===== config.mk =====
export PLATFORM = asap7
export DESIGN_NAME = fast_command_executor
export DESIGN_NICKNAME = d
export VERILOG_FILES = /design/src/rtl/fast_command_executor.sv
export SDC_FILE = /design/constraint.sdc
export NUM_CORES = 1
export LEC_CHECK = 0
export BUFFER_PORTS_ARGS = -buffer_cell BUFx2_ASAP7_75t_R
export CAP_MARGIN = 20
export CELL_PAD_IN_SITES_DETAIL_PLACEMENT = 1
export CELL_PAD_IN_SITES_GLOBAL_PLACEMENT = 1
export CORE_MARGIN = 2
export CORE_UTILIZATION = 45
export CORNER = TC
export DETAILED_ROUTE_END_ITERATION = 16
export PLACE_DENSITY = 0.86
export SLEW_MARGIN = 20
export SYNTH_ARGS = -nofsm -noshare
export SYNTH_HDL_FRONTEND = slang
export SYNTH_SLANG_ARGS = --single-unit

===== constraint.sdc =====
# times in ps, capacitances in fF
create_clock -name clk40 -period 340 [get_ports clk40]
set_clock_uncertainty 15 [all_clocks]
set_input_delay 68 -clock clk40 [delete_from_list [all_inputs] [get_ports clk40]]
set_output_delay 68 -clock clk40 [all_outputs]
set_load 1 [all_outputs]

===== src/rtl/fast_command_executor.sv =====
// -----------------------------------------------------------------------------
// fast_command_executor
//   Acts on the fast-command decoder output in the 40 MHz domain. Inputs are
//   registered once; every action lands on the outputs one clk40 cycle later.
//
//   Ports:
//     clk40, reset        40 MHz clock, async active-high reset
//     aligned             decoder alignment achieved (gates all commands)
//     invalidCmd          decoder saw a non-command symbol
//     fcd[9:0]            one-hot command word
//     bcid[11:0]          bunch-crossing counter (wraps at BCID_MAX)
//     bcidSynced          a BCR / L1A_BCR has executed since reset/alignment loss
//     l1a, linkReset,
//     syncForTrig         single-cycle strobes
//     l1aCount[7:0]       L1A event counter (wrapping)
//     qinj, qinjBusy      delayed charge-injection pulse / pending flag
//     wsActive            waveform-sampler window level
//     errCount[7:0]       saturating command-error counter
// -----------------------------------------------------------------------------
module fast_command_executor #(
    parameter int BCID_MAX    = 3563,
    parameter int BCID_OFFSET = 0,
    parameter int QINJ_DELAY  = 4
) (
    input  logic        clk40,
    input  logic        reset,
    input  logic        aligned,
    input  logic        invalidCmd,
    input  logic [9:0]  fcd,
    output logic [11:0] bcid,
    output logic        bcidSynced,
    output logic        l1a,
    output logic [7:0]  l1aCount,
    output logic        linkReset,
    output logic        syncForTrig,
    output logic        qinj,
    output logic        qinjBusy,
    output logic        wsActive,
    output logic [7:0]  errCount
);

    typedef enum logic {QIDLE = 1'b0, QWAIT = 1'b1} qstate_t;

    // Command bit positions
    localparam int C_IDLE   = 0;
    localparam int C_LRST   = 1;
    localparam int C_BCR    = 2;
    localparam int C_SYNC   = 3;
    localparam int C_L1ACR  = 4;
    localparam int C_QINJ   = 5;
    localparam int C_L1A    = 6;
    localparam int C_L1ABCR = 7;
    localparam int C_WSSTA  = 8;
    localparam int C_WSSTP  = 9;

    // Input stage
    logic       aligned_q, aligned_prev_q, inv_q;
    logic [9:0] fcd_q;

    // State
    logic [11:0] bcid_q, bcid_d;
    logic        synced_q, synced_d;
    logic        l1a_q, l1a_d;
    logic [7:0]  l1acnt_q, l1acnt_d;
    logic        lrst_q, lrst_d;
    logic        sync_q, sync_d;
    logic        qinj_q, qinj_d;
    logic        ws_q, ws_d;
    logic [7:0]  err_q, err_d;
    qstate_t     qst_q, qst_d;
    logic [3:0]  qcnt_q, qcnt_d;

    logic       one_hot, multi_hot, align_fall, bc_load, ci_err, err_event;
    logic [9:0] cmd;

    // fcd_q & (fcd_q-1) clears the lowest set bit; zero result means <=1 bit set.
    assign one_hot    = (fcd_q != '0) && ((fcd_q & (fcd_q - 10'd1)) == '0);
    assign multi_hot  = (fcd_q != '0) && !one_hot;
    assign cmd        = (aligned_q && one_hot) ? fcd_q : '0;
    assign align_fall = aligned_prev_q && !aligned_q;
    assign bc_load    = cmd[C_BCR] || cmd[C_L1ABCR];

    // IDLE takes no action; the bit is decoded only to keep it out of the
    // malformed-command check.
    logic unused_idle;
    assign unused_idle = cmd[C_IDLE];

    // Charge-injection FSM
    always_comb begin
        qst_d  = qst_q;
        qcnt_d = qcnt_q;
        qinj_d = 1'b0;
        ci_err = 1'b0;
        if (align_fall) begin
            // Abandon any pending injection silently.
            qst_d  = QIDLE;
            qcnt_d = '0;
        end else begin
            case (qst_q)
                QIDLE: begin
                    if (cmd[C_QINJ]) begin
                        qst_d  = QWAIT;
                        qcnt_d = 4'(QINJ_DELAY - 1);
                    end
                end
                QWAIT: begin
                    ci_err = cmd[C_QINJ];   // no retrigger while pending
                    if (qcnt_q == '0) begin
                        qinj_d = 1'b1;
                        qst_d  = QIDLE;
                    end else begin
                        qcnt_d = qcnt_q - 4'd1;
                    end
                end
                default: qst_d = QIDLE;
            endcase
        end
    end

    // Datapath next state
    always_comb begin
        // invalidCmd, malformed fcd and rejected ChargeInj share one increment.
        err_event = aligned_q && (inv_q || multi_hot || ci_err);
        err_d     = (err_event && err_q != 8'hFF) ? err_q + 8'd1 : err_q;

        // Load wins over wrap.
        if (bc_load)                    bcid_d = 12'(BCID_OFFSET);
        else if (bcid_q == 12'(BCID_MAX)) bcid_d = '0;
        else                            bcid_d = bcid_q + 12'd1;

        synced_d = synced_q;
        ws_d     = ws_q;
        if (align_fall) begin
            synced_d = 1'b0;
            ws_d     = 1'b0;
        end else begin
            if (bc_load)         synced_d = 1'b1;
            if (cmd[C_WSSTA])    ws_d     = 1'b1;
            else if (cmd[C_WSSTP]) ws_d   = 1'b0;
        end

        l1a_d    = cmd[C_L1A] || cmd[C_L1ABCR] || cmd[C_L1ACR];
        l1acnt_d = l1acnt_q;
        if (cmd[C_L1ACR])                    l1acnt_d = '0;
        else if (cmd[C_L1A] || cmd[C_L1ABCR]) l1acnt_d = l1acnt_q + 8'd1;

        lrst_d = cmd[C_LRST];
        sync_d = cmd[C_SYNC];
    end

    always_ff @(posedge clk40 or posedge reset) begin
        if (reset) begin
            aligned_q      <= 1'b0;
            aligned_prev_q <= 1'b0;
            inv_q          <= 1'b0;
            fcd_q          <= '0;
            bcid_q         <= '0;
            synced_q       <= 1'b0;
            l1a_q          <= 1'b0;
            l1acnt_q       <= '0;
            lrst_q         <= 1'b0;
            sync_q         <= 1'b0;
            qinj_q         <= 1'b0;
            ws_q           <= 1'b0;
            err_q          <= '0;
            qst_q          <= QIDLE;
            qcnt_q         <= '0;
        end else begin
            aligned_q      <= aligned;
            aligned_prev_q <= aligned_q;
            inv_q          <= invalidCmd;
            fcd_q          <= fcd;
            bcid_q         <= bcid_d;
            synced_q       <= synced_d;
            l1a_q          <= l1a_d;
            l1acnt_q       <= l1acnt_d;
            lrst_q         <= lrst_d;
            sync_q         <= sync_d;
            qinj_q         <= qinj_d;
            ws_q           <= ws_d;
            err_q          <= err_d;
            qst_q          <= qst_d;
            qcnt_q         <= qcnt_d;
        end
    end

    assign bcid        = bcid_q;
    assign bcidSynced  = synced_q;
    assign l1a         = l1a_q;
    assign l1aCount    = l1acnt_q;
    assign linkReset   = lrst_q;
    assign syncForTrig = sync_q;
    assign qinj        = qinj_q;
    assign qinjBusy    = (qst_q == QWAIT);
    assign wsActive    = ws_q;
    assign errCount    = err_q;

endmodule


Word level (Yosys, flattened, before mapping)
Index checks and enable logic that the tools add are counted.
- bits in registers: 52
- latch bits: 0
- bits in writable memories: 0
- bits in read-only memories: 0
- output and inout bits: 35
- word-level logic and storage cells: 69
- memories kept: 0
- add/sub/neg operators: 5
- multipliers: 0
- div/mod/pow operators: 0
- magnitude comparators: 0
- equal/unequal tests: 4
- shift operators: 0
- multiplexer cells: 23
- bitwise operators: 2
- reduce and logical (&&, ||, !) cells: 20
- operators by type and width (cell ; number):
    12-bit 2-to-1 mux ; 2
    8-bit by 1-bit adder with 8-bit output (second input constant) ; 2
    8-bit 2-to-1 mux ; 2
    1-bit 2-to-1 mux ; 13
    12-bit by 1-bit adder with 12-bit output (second input constant) ; 1
    12-bit equality test (second input constant) ; 1
    4-bit 2-to-1 mux ; 3
    10-bit AND ; 1
    10-bit logical NOT ; 1
    10-bit 2-to-1 mux ; 1
    10-bit nonzero test ; 1
    10-bit by 1-bit subtractor with 10-bit output (second input constant) ; 1
    8-bit inequality test (second input constant) ; 1
    4-bit one-hot mux with 2 select lines ; 1
    1-bit logical AND ; 6
    3-bit inequality test (second input constant) ; 2
    1-bit logical OR ; 5
    4-bit logical NOT ; 1
    2-bit nonzero test ; 2
    4-bit by 1-bit subtractor with 4-bit output (second input constant) ; 1
    3-bit nonzero test ; 1
    1-bit logical NOT ; 2
    1-bit one-hot mux with 2 select lines ; 1
    2-bit AND reduction ; 1
    1-bit inverter ; 1

Depth between registers and ports, before layout
Gate-level depths: netlist of run 1.
- depth after elaboration: 11
- mapped depth: 8
- mapped depth without buffers: 5

Worst setup path after synthesis of run 1
Ideal clock, no wire load.
- path type: register -> register
- start: register fcd_q[7]
- end: register bcid_q[10] (netlist: bcid[10])
- data arrival time: 273.9 ps
- data required time: 302.7 ps
- path slack: 28.8 ps
- cell stages (with the launch flop): 7
- path buffers: 1
- cells stage by stage: DFFASRHQNx1 AND5x1 OA211x2 NOR3x1 OR3x1 BUFx3 AND4x1
- cells in the longest elaborated chain, start to end: 8
- elaborated cells on any way between the ends: 9
- those cells by class: add/sub: 1; mux: 2; bitwise: 1; reduce/logical: 5
- ends and longest elaborated chain (element ; RTL line ; RTL):
    from (decl) ; 58 ; logic [9:0] fcd_q;
    from (signal assigned) ; 156 ; fcd_q <= '0;
    from (signal assigned) ; 172 ; fcd_q <= fcd;
    10-bit by 1-bit subtractor with 10-bit output ; 77 ; assign one_hot = (fcd_q != '0) && ((fcd_q & (fcd_q - 10'd1)) == '0);
    10-bit AND ; 77 ;
    10-bit logical NOT ; 77 ;
    1-bit logical AND ; 77 ;
    1-bit logical AND ; 79 ; assign cmd = (aligned_q && one_hot) ? fcd_q : '0;
    10-bit 2-to-1 mux * ; 79 ;
    1-bit logical OR * ; 81 ; assign bc_load = cmd[C_BCR] || cmd[C_L1ABCR];
    12-bit 2-to-1 mux * ; 127 ; if (bc_load) bcid_d = 12'(BCID_OFFSET);
    named net bcid_d[10] ; 61 ; logic [11:0] bcid_q, bcid_d;
    to (signal assigned) ; 173 ; bcid_q <= bcid_d;
    to (decl) ; 61 ;
Mark *: on every way through the listed nets, which the timed path passes. The rest lies on a longest branch.
A chain may end at the register's enable or synchronous reset.

Worst setup path in the final report of run 1
- start: register fcd_q[3]
- end: register qcnt_q[1]
- cells in the longest elaborated chain, start to end: 8
- elaborated cells on any way between the ends: 9
- those cells by class: add/sub: 1; eq/ne: 1; mux: 1; bitwise: 1; reduce/logical: 5
- ends and longest elaborated chain (element ; RTL line ; RTL):
    10-bit by 1-bit subtractor with 10-bit output ; 77 ;
    10-bit AND ; 77 ;
    10-bit logical NOT ; 77 ;
    1-bit logical AND * ; 77 ;
    1-bit logical AND * ; 79 ;
    10-bit 2-to-1 mux * ; 79 ;
    3-bit inequality test (no source line) * ; - ;
    2-bit AND reduction (no source line) * ; - ;
    to (signal assigned) ; 183 ; qcnt_q <= qcnt_d;
    to (decl) ; 71 ; logic [3:0] qcnt_q, qcnt_d;
Every way passes the cells marked *; elsewhere a longest branch is shown, timed or not.

==> metrics, run 1 <==
outcome finished clean; pwr dens 8490 nW/um^2; ANT nets after route 0; Final Net Count 454; Critical Path End qcnt_q[1]$_DFFE_PP0P_; Max Cap Viol 0; Slew @ Worst Pin 111 ps; Synth cell types 33; multi-input logic area 19.3 um^2; DR vias 3,386; Die Wd 13.8 um; #FFs+latches synth 52; Final setup violation count 0; share of cells above drive strength 1 33.1%; R2R Path End qcnt_q[1]$_DFFE_PP0P_; CTS tree done; Buffers on Ports 48; Int Pwr 290 uW; Routed wire per std cell 2.01 um; period utilization 96.3%; Flop pwr share 40.9%; P&R area growth vs syn 26.3%; Clk pwr share 20.5%; fmax 3050 MHz; H-tree levels 2; final cell count without fillers 511; Final Hold Fails 0; VDD IR max 0.00368 V; commonest non-fill, non-tap cell in the layout BUFx2; starting DRC count in detailed routing 93; post-synthesis sequential area ratio 45.9%; most frequent cells in the layout BUFx2, INVx1, DFFASRHQNx1, TIEHIx1, AND3x1; reg2reg start fcd_q[3]$_DFF_PP0_; vias in the first global route 3,133; GRT Util Overall 6.21%; cell row count 35; switching portion of total power 37.0%; post-CTS setup buffer count 0; Root Driver BUFx2; RSZ-0062 raised after global routing false; Placed Instances 475; Clock Latency Late Sink 61 ps; R2R cell count 5; gate count of the mapped netlist 305; Synth Warn # 1; Routability Congestion 0.526; Final min period 327 ps; Synth Cell Area 42.9 um^2; max-slew violations 0; overall routed net length 1030 um; clk sinks 52; CTS Buf Count 5; GR Layer Usage M3 13.5%; Crit. End Element register; Worst setup SP type register; largest net degree at the start of global routing 53; Bufs on Longest Clock Path 2; Initial Utilization 47.0%; drc violations 0; syn avg cell area 0.141 um^2; FF-to-FF setup slack 13 ps; fillcell total 704; core box area 91.3 um^2; Leakage 0.0391 uW; Reg area 19.7 um^2; hpwl dp 724 um; CP Max Fanout 6; first-pass GRT wire length 1580 um; Worst slew margin 65.3%; Req. time, crit path 374 ps; clock transition at the registers of the reported paths 52 ps; die area 190 um^2; I/O Pins 49; die extent in y 13.8 um; grt total ovfl 0; post-cts sizing count 0; Setup CP Type register to register; WP data arrival 362 ps; detailed-router iteration count before antenna repair 2; Synth area leaders DFFASRHQNx1, AND3x1, INVx1; Yosys top cell by area DFFASRHQNx1; routed vias/inst 6.63; Sum Neg Setup Slack 0 ps; NetSw 170 uW; GR Layer Usage M4 2.19%; Min-Delay Path Class primary input to register; share of the synthesized area in the top cell type 45.9%; combinational power share 38.6%; M2 Track Usage GR 13.0%; Most Used Layer, Global Route M3; crit path from fcd_q[3]$_DFF_PP0_; # diodes 0
-- power groups by stage --
stage               clock (uW)  sequential, uW  combinational, uW
floorplan                    0             193                125
global placement             0             193                168
detailed placement           0             194                171
CTS                       94.4             189                175
global route              99.7             191                189
finish                    94.2             188                178
-- sequential cells by signal, summed over array words and instances (netlist names), 4 cells and up --
| register | flops |
|---|---|
| bcid | 12 |
| l1aCount | 8 |
| fcd_q | 10 |
| errCount | 8 |
| qcnt_q | 4 |
-- metal layers --
layer  vias to the layer above  wire, um
M7                           -         0
M6                           0         0
M5                           0        28
M4                          31        87
M3                         185       551
M2                        1883       360
M1                        1287         -
-- what timing repair did --
item | CTS | global route
endpoints found under the hold margin | 12 | 11
hold buffers | 16 | 10
endpoints found under the setup margin | 0 | 0
-- critical path: stages, from the launching register on --
cell	delay, ps
DFFASRHQNx1	84
AND4x1	57
AO21x1	31
AND3x1	42
AND3x1	50
OA211x2	37
-- how the worst min path moves through the flow --
stage	from	endpoint	slack, ps	depth (start not counted)
4_1_cts	fcd[7]	fcd_q[7]$_DFF_PP0_	0.1	2
6_report	invalidCmd	inv_q$_DFF_PP0_	16	3
2_1_floorplan	bcidSynced$_DFFE_PP0P_	bcidSynced$_DFFE_PP0P_	40	1
5_1_grt	fcd[9]	fcd_q[9]$_DFF_PP0_	13	3
3_5_place_dp	bcidSynced$_DFFE_PP0P_	bcidSynced$_DFFE_PP0P_	42	1
3_3_place_gp	bcidSynced$_DFFE_PP0P_	bcidSynced$_DFFE_PP0P_	42	1
-- logic make-up (layout without fill, tap and decap cells) --
kind of cell             count (synthesis)  count (layout)  synth area share, %
other                                    1              52                0.102
flip-flops                              52              52                 45.9
adder cells (fa/ha/maj)                  1               1                0.306
AND/OR/NAND/NOR                        132             132                 29.4
XOR/XNOR                                 6               6                 2.24
buffers and inverters                   70             155                 9.10
AO/OA/AOI/OAI                           43              43                 12.9
-- cell type report --
| class | instances | share of cell area [%] |
|---|---|---|
| Clock buffer | 6 | 1.05 |
| Tie cell | 52 | 4.20 |
| Clock inverter | 2 | 0.753 |
| Tap cell | 70 | 3.77 |
| Inverter | 53 | 4.30 |
| Multi-Input combinational cell | 182 | 35.5 |
| Sequential cell | 52 | 36.4 |
| Timing Repair Buffer | 94 | 14.0 |
-- through the flow --
step / utilization, % / setup slack (ps) / hold WS, ps / area (um^2) / total power (uW)
floorplan: - / 28.8 / 40.0 / 45.2 / 318
global placement: 55.5 / 32.3 / 42.0 / 50.7 / 361
detailed placement: 55.5 / 26.9 / 42.3 / 50.7 / 365
CTS: 57.8 / 16.8 / 0.109 / 52.8 / 458
global route: 59.3 / 0.536 / 12.8 / 54.2 / 479
finish: 59.3 / 12.6 / 16.2 / 54.2 / 460
-- Yosys cell counts --
library cell	n
DFFASRHQNx1	52
NOR2x1	6
BUFx3	4
OR5x1	5
OR3x2	1
BUFx2	9
XOR2x2	2
INVx1	53
NAND3x1	1
AND5x1	4
OA21x2	5
OR4x1	12
OA211x2	11
AO221x1	6
AO211x2	3
AO21x1	7
OR3x1	24
BUFx6f	4
NOR3x1	2
XNOR2x2	4
OAI21x1	7
AO32x1	1
OR2x4	2
MAJx2	1
OR4x2	1
AND2x2	5
AO31x2	2
NAND2x1	14
TIEHIx1	1
AND4x1	21
AND3x1	28
OR2x2	6
AOI211x1	1
Note: power is estimated with default switching activity, not from simulation.
==> run 2: changes to the inputs <==
- CORE_ASPECT_RATIO: unset -> 1.4
- CORE_MARGIN: 2 -> 1.2
==> metrics, run 2 (synthesis gave the netlist of run 1 again) <==
die area 149 um^2; VDD IR max 0.00295 V; Buffers on Ports 48; delay-heaviest family, CP simple AND/OR/NAND/NOR gates; die extent in y 14.0 um; Clock Latency Late Sink 59 ps; max-slew violations 0; Routed wire per std cell 1.82 um; pwr dens 8720 nW/um^2; DR vias 3,270; Final Net Count 438; DR WL M3 514 um; clock transition at the registers of the reported paths 30 ps; share of cells above drive strength 1 30.6%; Initial Utilization 46.1%; CTS tree done; Sum Neg Setup Slack 0 ps; RSZ-0062 raised after global routing false; total power 460 uW; Crit. End Element register; Final min period 325 ps; cell row count 42; CP Max Fanout 19; reg2reg start errCount[3]$_DFFE_PP0P_; GRT Util Overall 7.75%; max reg flops 12; largest net degree at the start of global routing 53; Slew @ Worst Pin 221 ps; wl on M2 316 um; Final setup violation count 0; Worst setup SP type register; period utilization 95.7%; first-pass GRT wire length 1510 um; I/O Pins 49; commonest non-fill, non-tap cell in the layout BUFx2; worst stage delay on the critical path 70 ps; fmax 3070 MHz; overall routed net length 924 um; Worst slew margin 30.9%; Min-Delay Path Class primary input to register; most frequent cells in the layout BUFx2, INVx1, DFFASRHQNx1, TIEHIx1, AND3x1; Max Cap Viol 0; crit path max-delay cell type OAI21x1; P&R area growth vs syn 23.1%; crit path from errCount[3]$_DFFE_PP0P_; ANT nets after route 0; post-cts sizing count 0; routed vias/inst 6.42; Setup CP Type register to register; Crit path buffers/inverters 0; Final Hold Fails 0; Req. time, crit path 371 ps; CTS Buf Count 5; # diodes 0; Die Wd 10.7 um; Routability Congestion 0.519; drc violations 0; WL M4 65 um; core box area 93.1 um^2; hpwl dp 699 um; grt total ovfl 0; Root Driver BUFx4; CP Cell Sequence OR4x1, OAI21x1, OR5x1, AND4x1, OA211x2; Leakage 0.0373 uW; HP Start invalidCmd; starting DRC count in detailed routing 106; Bufs on Longest Clock Path 2; outcome finished clean; WP data arrival 356 ps; clk sinks 52; H-tree levels 2; detailed-router iteration count before antenna repair 4; vias in the first global route 3,148
-- run 2: layout make-up --
cell class,instances,area [um^2]
Fill cell,711,40.2
Timing Repair Buffer,78,5.95
Clock buffer,6,0.685
Sequential cell,52,19.7
Inverter,53,2.33
Tap cell,84,2.45
Tie cell,52,2.27
Clock inverter,2,0.175
Multi-Input combinational cell,182,19.3
-- run 2: path summary, 6_finish.rpt --
check / endpoint / slack, ps / depth (start not counted)
max: errCount[5]$_DFFE_PP0P_ / 15 / 5
min in group asynchronous: bcid[2]$_DFF_PP0_ / 43 / 2
max in group asynchronous: errCount[7]$_DFFE_PP0P_ / 223 / 2
min: inv_q$_DFF_PP0_ / 6 / 2
min reg2reg: bcidSynced$_DFFE_PP0P_ / 42 / 1
max reg2reg: errCount[5]$_DFFE_PP0P_ / 15 / 5
-- run 2: repair_timing --
action / in CTS / in global routing
endpoints found under the hold margin: 12 / 0
endpoints found under the setup margin: 0 / 0
hold buffers: 12 / 0
setup buffers: 0 / 0
-- run 2: stage by stage --
step | std cells | worst slack (ps) | hold WS, ps | cell area [um^2] | util, %
after floorplan | 356 | 28.8 | 40.0 | 45.2 | -
after global placement | 489 | 22.6 | 42.4 | 51.1 | 54.9
after detailed placement | 489 | 14.5 | 42.6 | 51.1 | 54.9
after CTS | 509 | 13.5 | 6.34 | 52.8 | 56.8
after global routing | 509 | 3.25 | 4.59 | 52.8 | 56.8
final | 509 | 14.5 | 6.01 | 52.8 | 56.8
-- run 2: power breakdown --
part           switching [uW]  internal (uW)
clock network            58.9           39.8
logic                    81.0           91.5
registers                25.3            164
-- run 2: metal layers --
layer  GRT usage [%]  vias to the layer above  share of wire [%]
M7                 0                        -                  0
M6                 0                        0                  0
M5              2.20                        0                2.9
M4              1.95                       27                7.0
M3              17.7                      153                 56
M2              15.5                     1835                 34
M1                 -                     1255                  -
==> run 3: changes to the inputs <==
- BUFFER_PORTS_ARGS: -buffer_cell BUFx2_ASAP7_75t_R -> unset
- DONT_BUFFER_PORTS: unset -> 1
- PLACE_DENSITY: 0.86 -> 0.8
==> metrics, run 3 (synthesis gave the netlist of run 1 again) <==
outcome finished clean; Routability Congestion 0.517; multi-input logic area 19.3 um^2; switching portion of total power 35.8%; detailed-router iteration count before antenna repair 3; Final setup violation count 0; routed vias/inst 6.62; Leakage 0.0332 uW; Clk pwr share 22.8%; core box area 93.1 um^2; GRT Util Overall 7.68%; CTS tree done; Flop pwr share 43.1%; wl on M2 301 um; Final min period 320 ps; Root Driver BUFx4; Final Net Count 402; max reg flops 12; combinational power share 34.1%; Worst slew margin 28.3%; P&R area growth vs syn 17.0%; Reg area 19.7 um^2; WHS 7.39 ps; Bufs on Longest Clock Path 2; clock transition at the registers of the reported paths 28 ps; DP Worst Slack 25.1 ps; Post-DP Area 47.6 um^2; Req. time, crit path 368 ps; first-pass GRT wire length 1490 um; Placed Instances 441; I/O Pins 49; DR vias 3,132; share of cells above drive strength 1 24.2%; final setup margin 19.9 ps; fmax 3120 MHz; overall routed net length 917 um; max-slew violations 0; cell row count 42; CP Max Fanout 12; Int Pwr 282 uW; FF-to-FF setup slack 20 ps; Crit. End Element register; R2R Path End errCount[3]$_DFFE_PP0P_; Final Hold Fails 0; CTS Buf Count 5; Worst setup SP type register; NetSw 157 uW; Die Wd 10.7 um; VDD IR max 0.00243 V; hpwl dp 667 um; Slew @ Worst Pin 229 ps; final cell count without fillers 473; pwr dens 8750 nW/um^2; die extent in y 14.0 um; fillcell total 662; Critical Path End errCount[3]$_DFFE_PP0P_; Max Cap Viol 0; Setup CP Type register to register; H-tree levels 2; clk sinks 52; ANT nets after route 0; reg2reg start fcd_q[2]$_DFF_PP0_; Routed wire per std cell 1.94 um; vias in the first global route 3,039; Min-Delay Path Class primary input to register; DR WL M3 512 um; period utilization 94.1%; R2R cell count 5; # diodes 0; most frequent cells in the layout INVx1, DFFASRHQNx1, TIEHIx1; RSZ-0062 raised after global routing false; die area 149 um^2; Top Metal Used M5; drc violations 0; starting DRC count in detailed routing 83; WL M4 81 um; Sum Neg Setup Slack 0 ps; post-CTS setup buffer count 0; fin area 50.2 um^2; Clock Latency Late Sink 59 ps; Initial Utilization 46.1%; WP data arrival 348 ps; crit path from fcd_q[2]$_DFF_PP0_; largest net degree at the start of global routing 53; grt total ovfl 0; Buffers on Ports 0
==> run 3: changes by cell type in the layout (fill, tap and decap cells not counted), sizes merged <==
cell and delta:
BUF -35, INV -1
==> run 3: worst max-delay path: stages (launching register included) <==
cell         delay, ps
DFFASRHQNx1         77
AND4x1              54
AO21x1              31
AND3x1              42
AND2x2              45
OA211x2             37
==> run 3: power groups by stage <==
stage	Clock [uW]	Combinational, uW	Sequential, uW
2_1_floorplan	0	125	193
3_3_place_gp	0	144	193
3_5_place_dp	0	145	194
4_1_cts	101	151	190
5_1_grt	105	159	192
6_report	100	150	189
==> run 3: metrics by stage <==
stage | total power [uW] | utilization (%)
4_1_cts | 441 | 53.9
2_1_floorplan | 318 | -
6_report | 439 | 53.9
5_1_grt | 456 | 53.9
3_3_place_gp | 337 | 51.1
3_5_place_dp | 339 | 51.1
==> run 3: timing repair <==
action	in CTS	in global routing
endpoints found under the hold margin	12	0
resized for setup	0	0
hold buffers	24	0
==> run 3: final cells by class <==
class | instances | share of cell area (%)
multi-input combinational | 182 | 38.4
clock inverter | 1 | 0.145
clock buffer | 7 | 1.57
tie | 52 | 4.53
sequential | 52 | 39.3
timing repair buffer | 42 | 6.62
inverter | 53 | 4.65
tap | 84 | 4.88
==> run 3: worst min path at each step <==
stage | to | cells past startpoint | slack [ps] | start
after CTS | inv_q$_DFF_PP0_ | 2 | 7 | invalidCmd
after global routing | fcd_q[1]$_DFF_PP0_ | 2 | 5 | fcd[1]
after global placement | inv_q$_DFF_PP0_ | 0 | 43 | invalidCmd
after detailed placement | fcd_q[0]$_DFF_PP0_ | 0 | 43 | fcd[0]
after floorplan | bcidSynced$_DFFE_PP0P_ | 1 | 40 | bcidSynced$_DFFE_PP0P_
final | inv_q$_DFF_PP0_ | 2 | 7 | invalidCmd
==> run 3: routing by layer <==
metal / track usage, % / vias to the layer above
M3: 17.9 / 150
M6: 0 / 0
M4: 2.45 / 27
M5: 1.60 / 0
M2: 14.9 / 1772
M7: 0 / -
M1: - / 1183
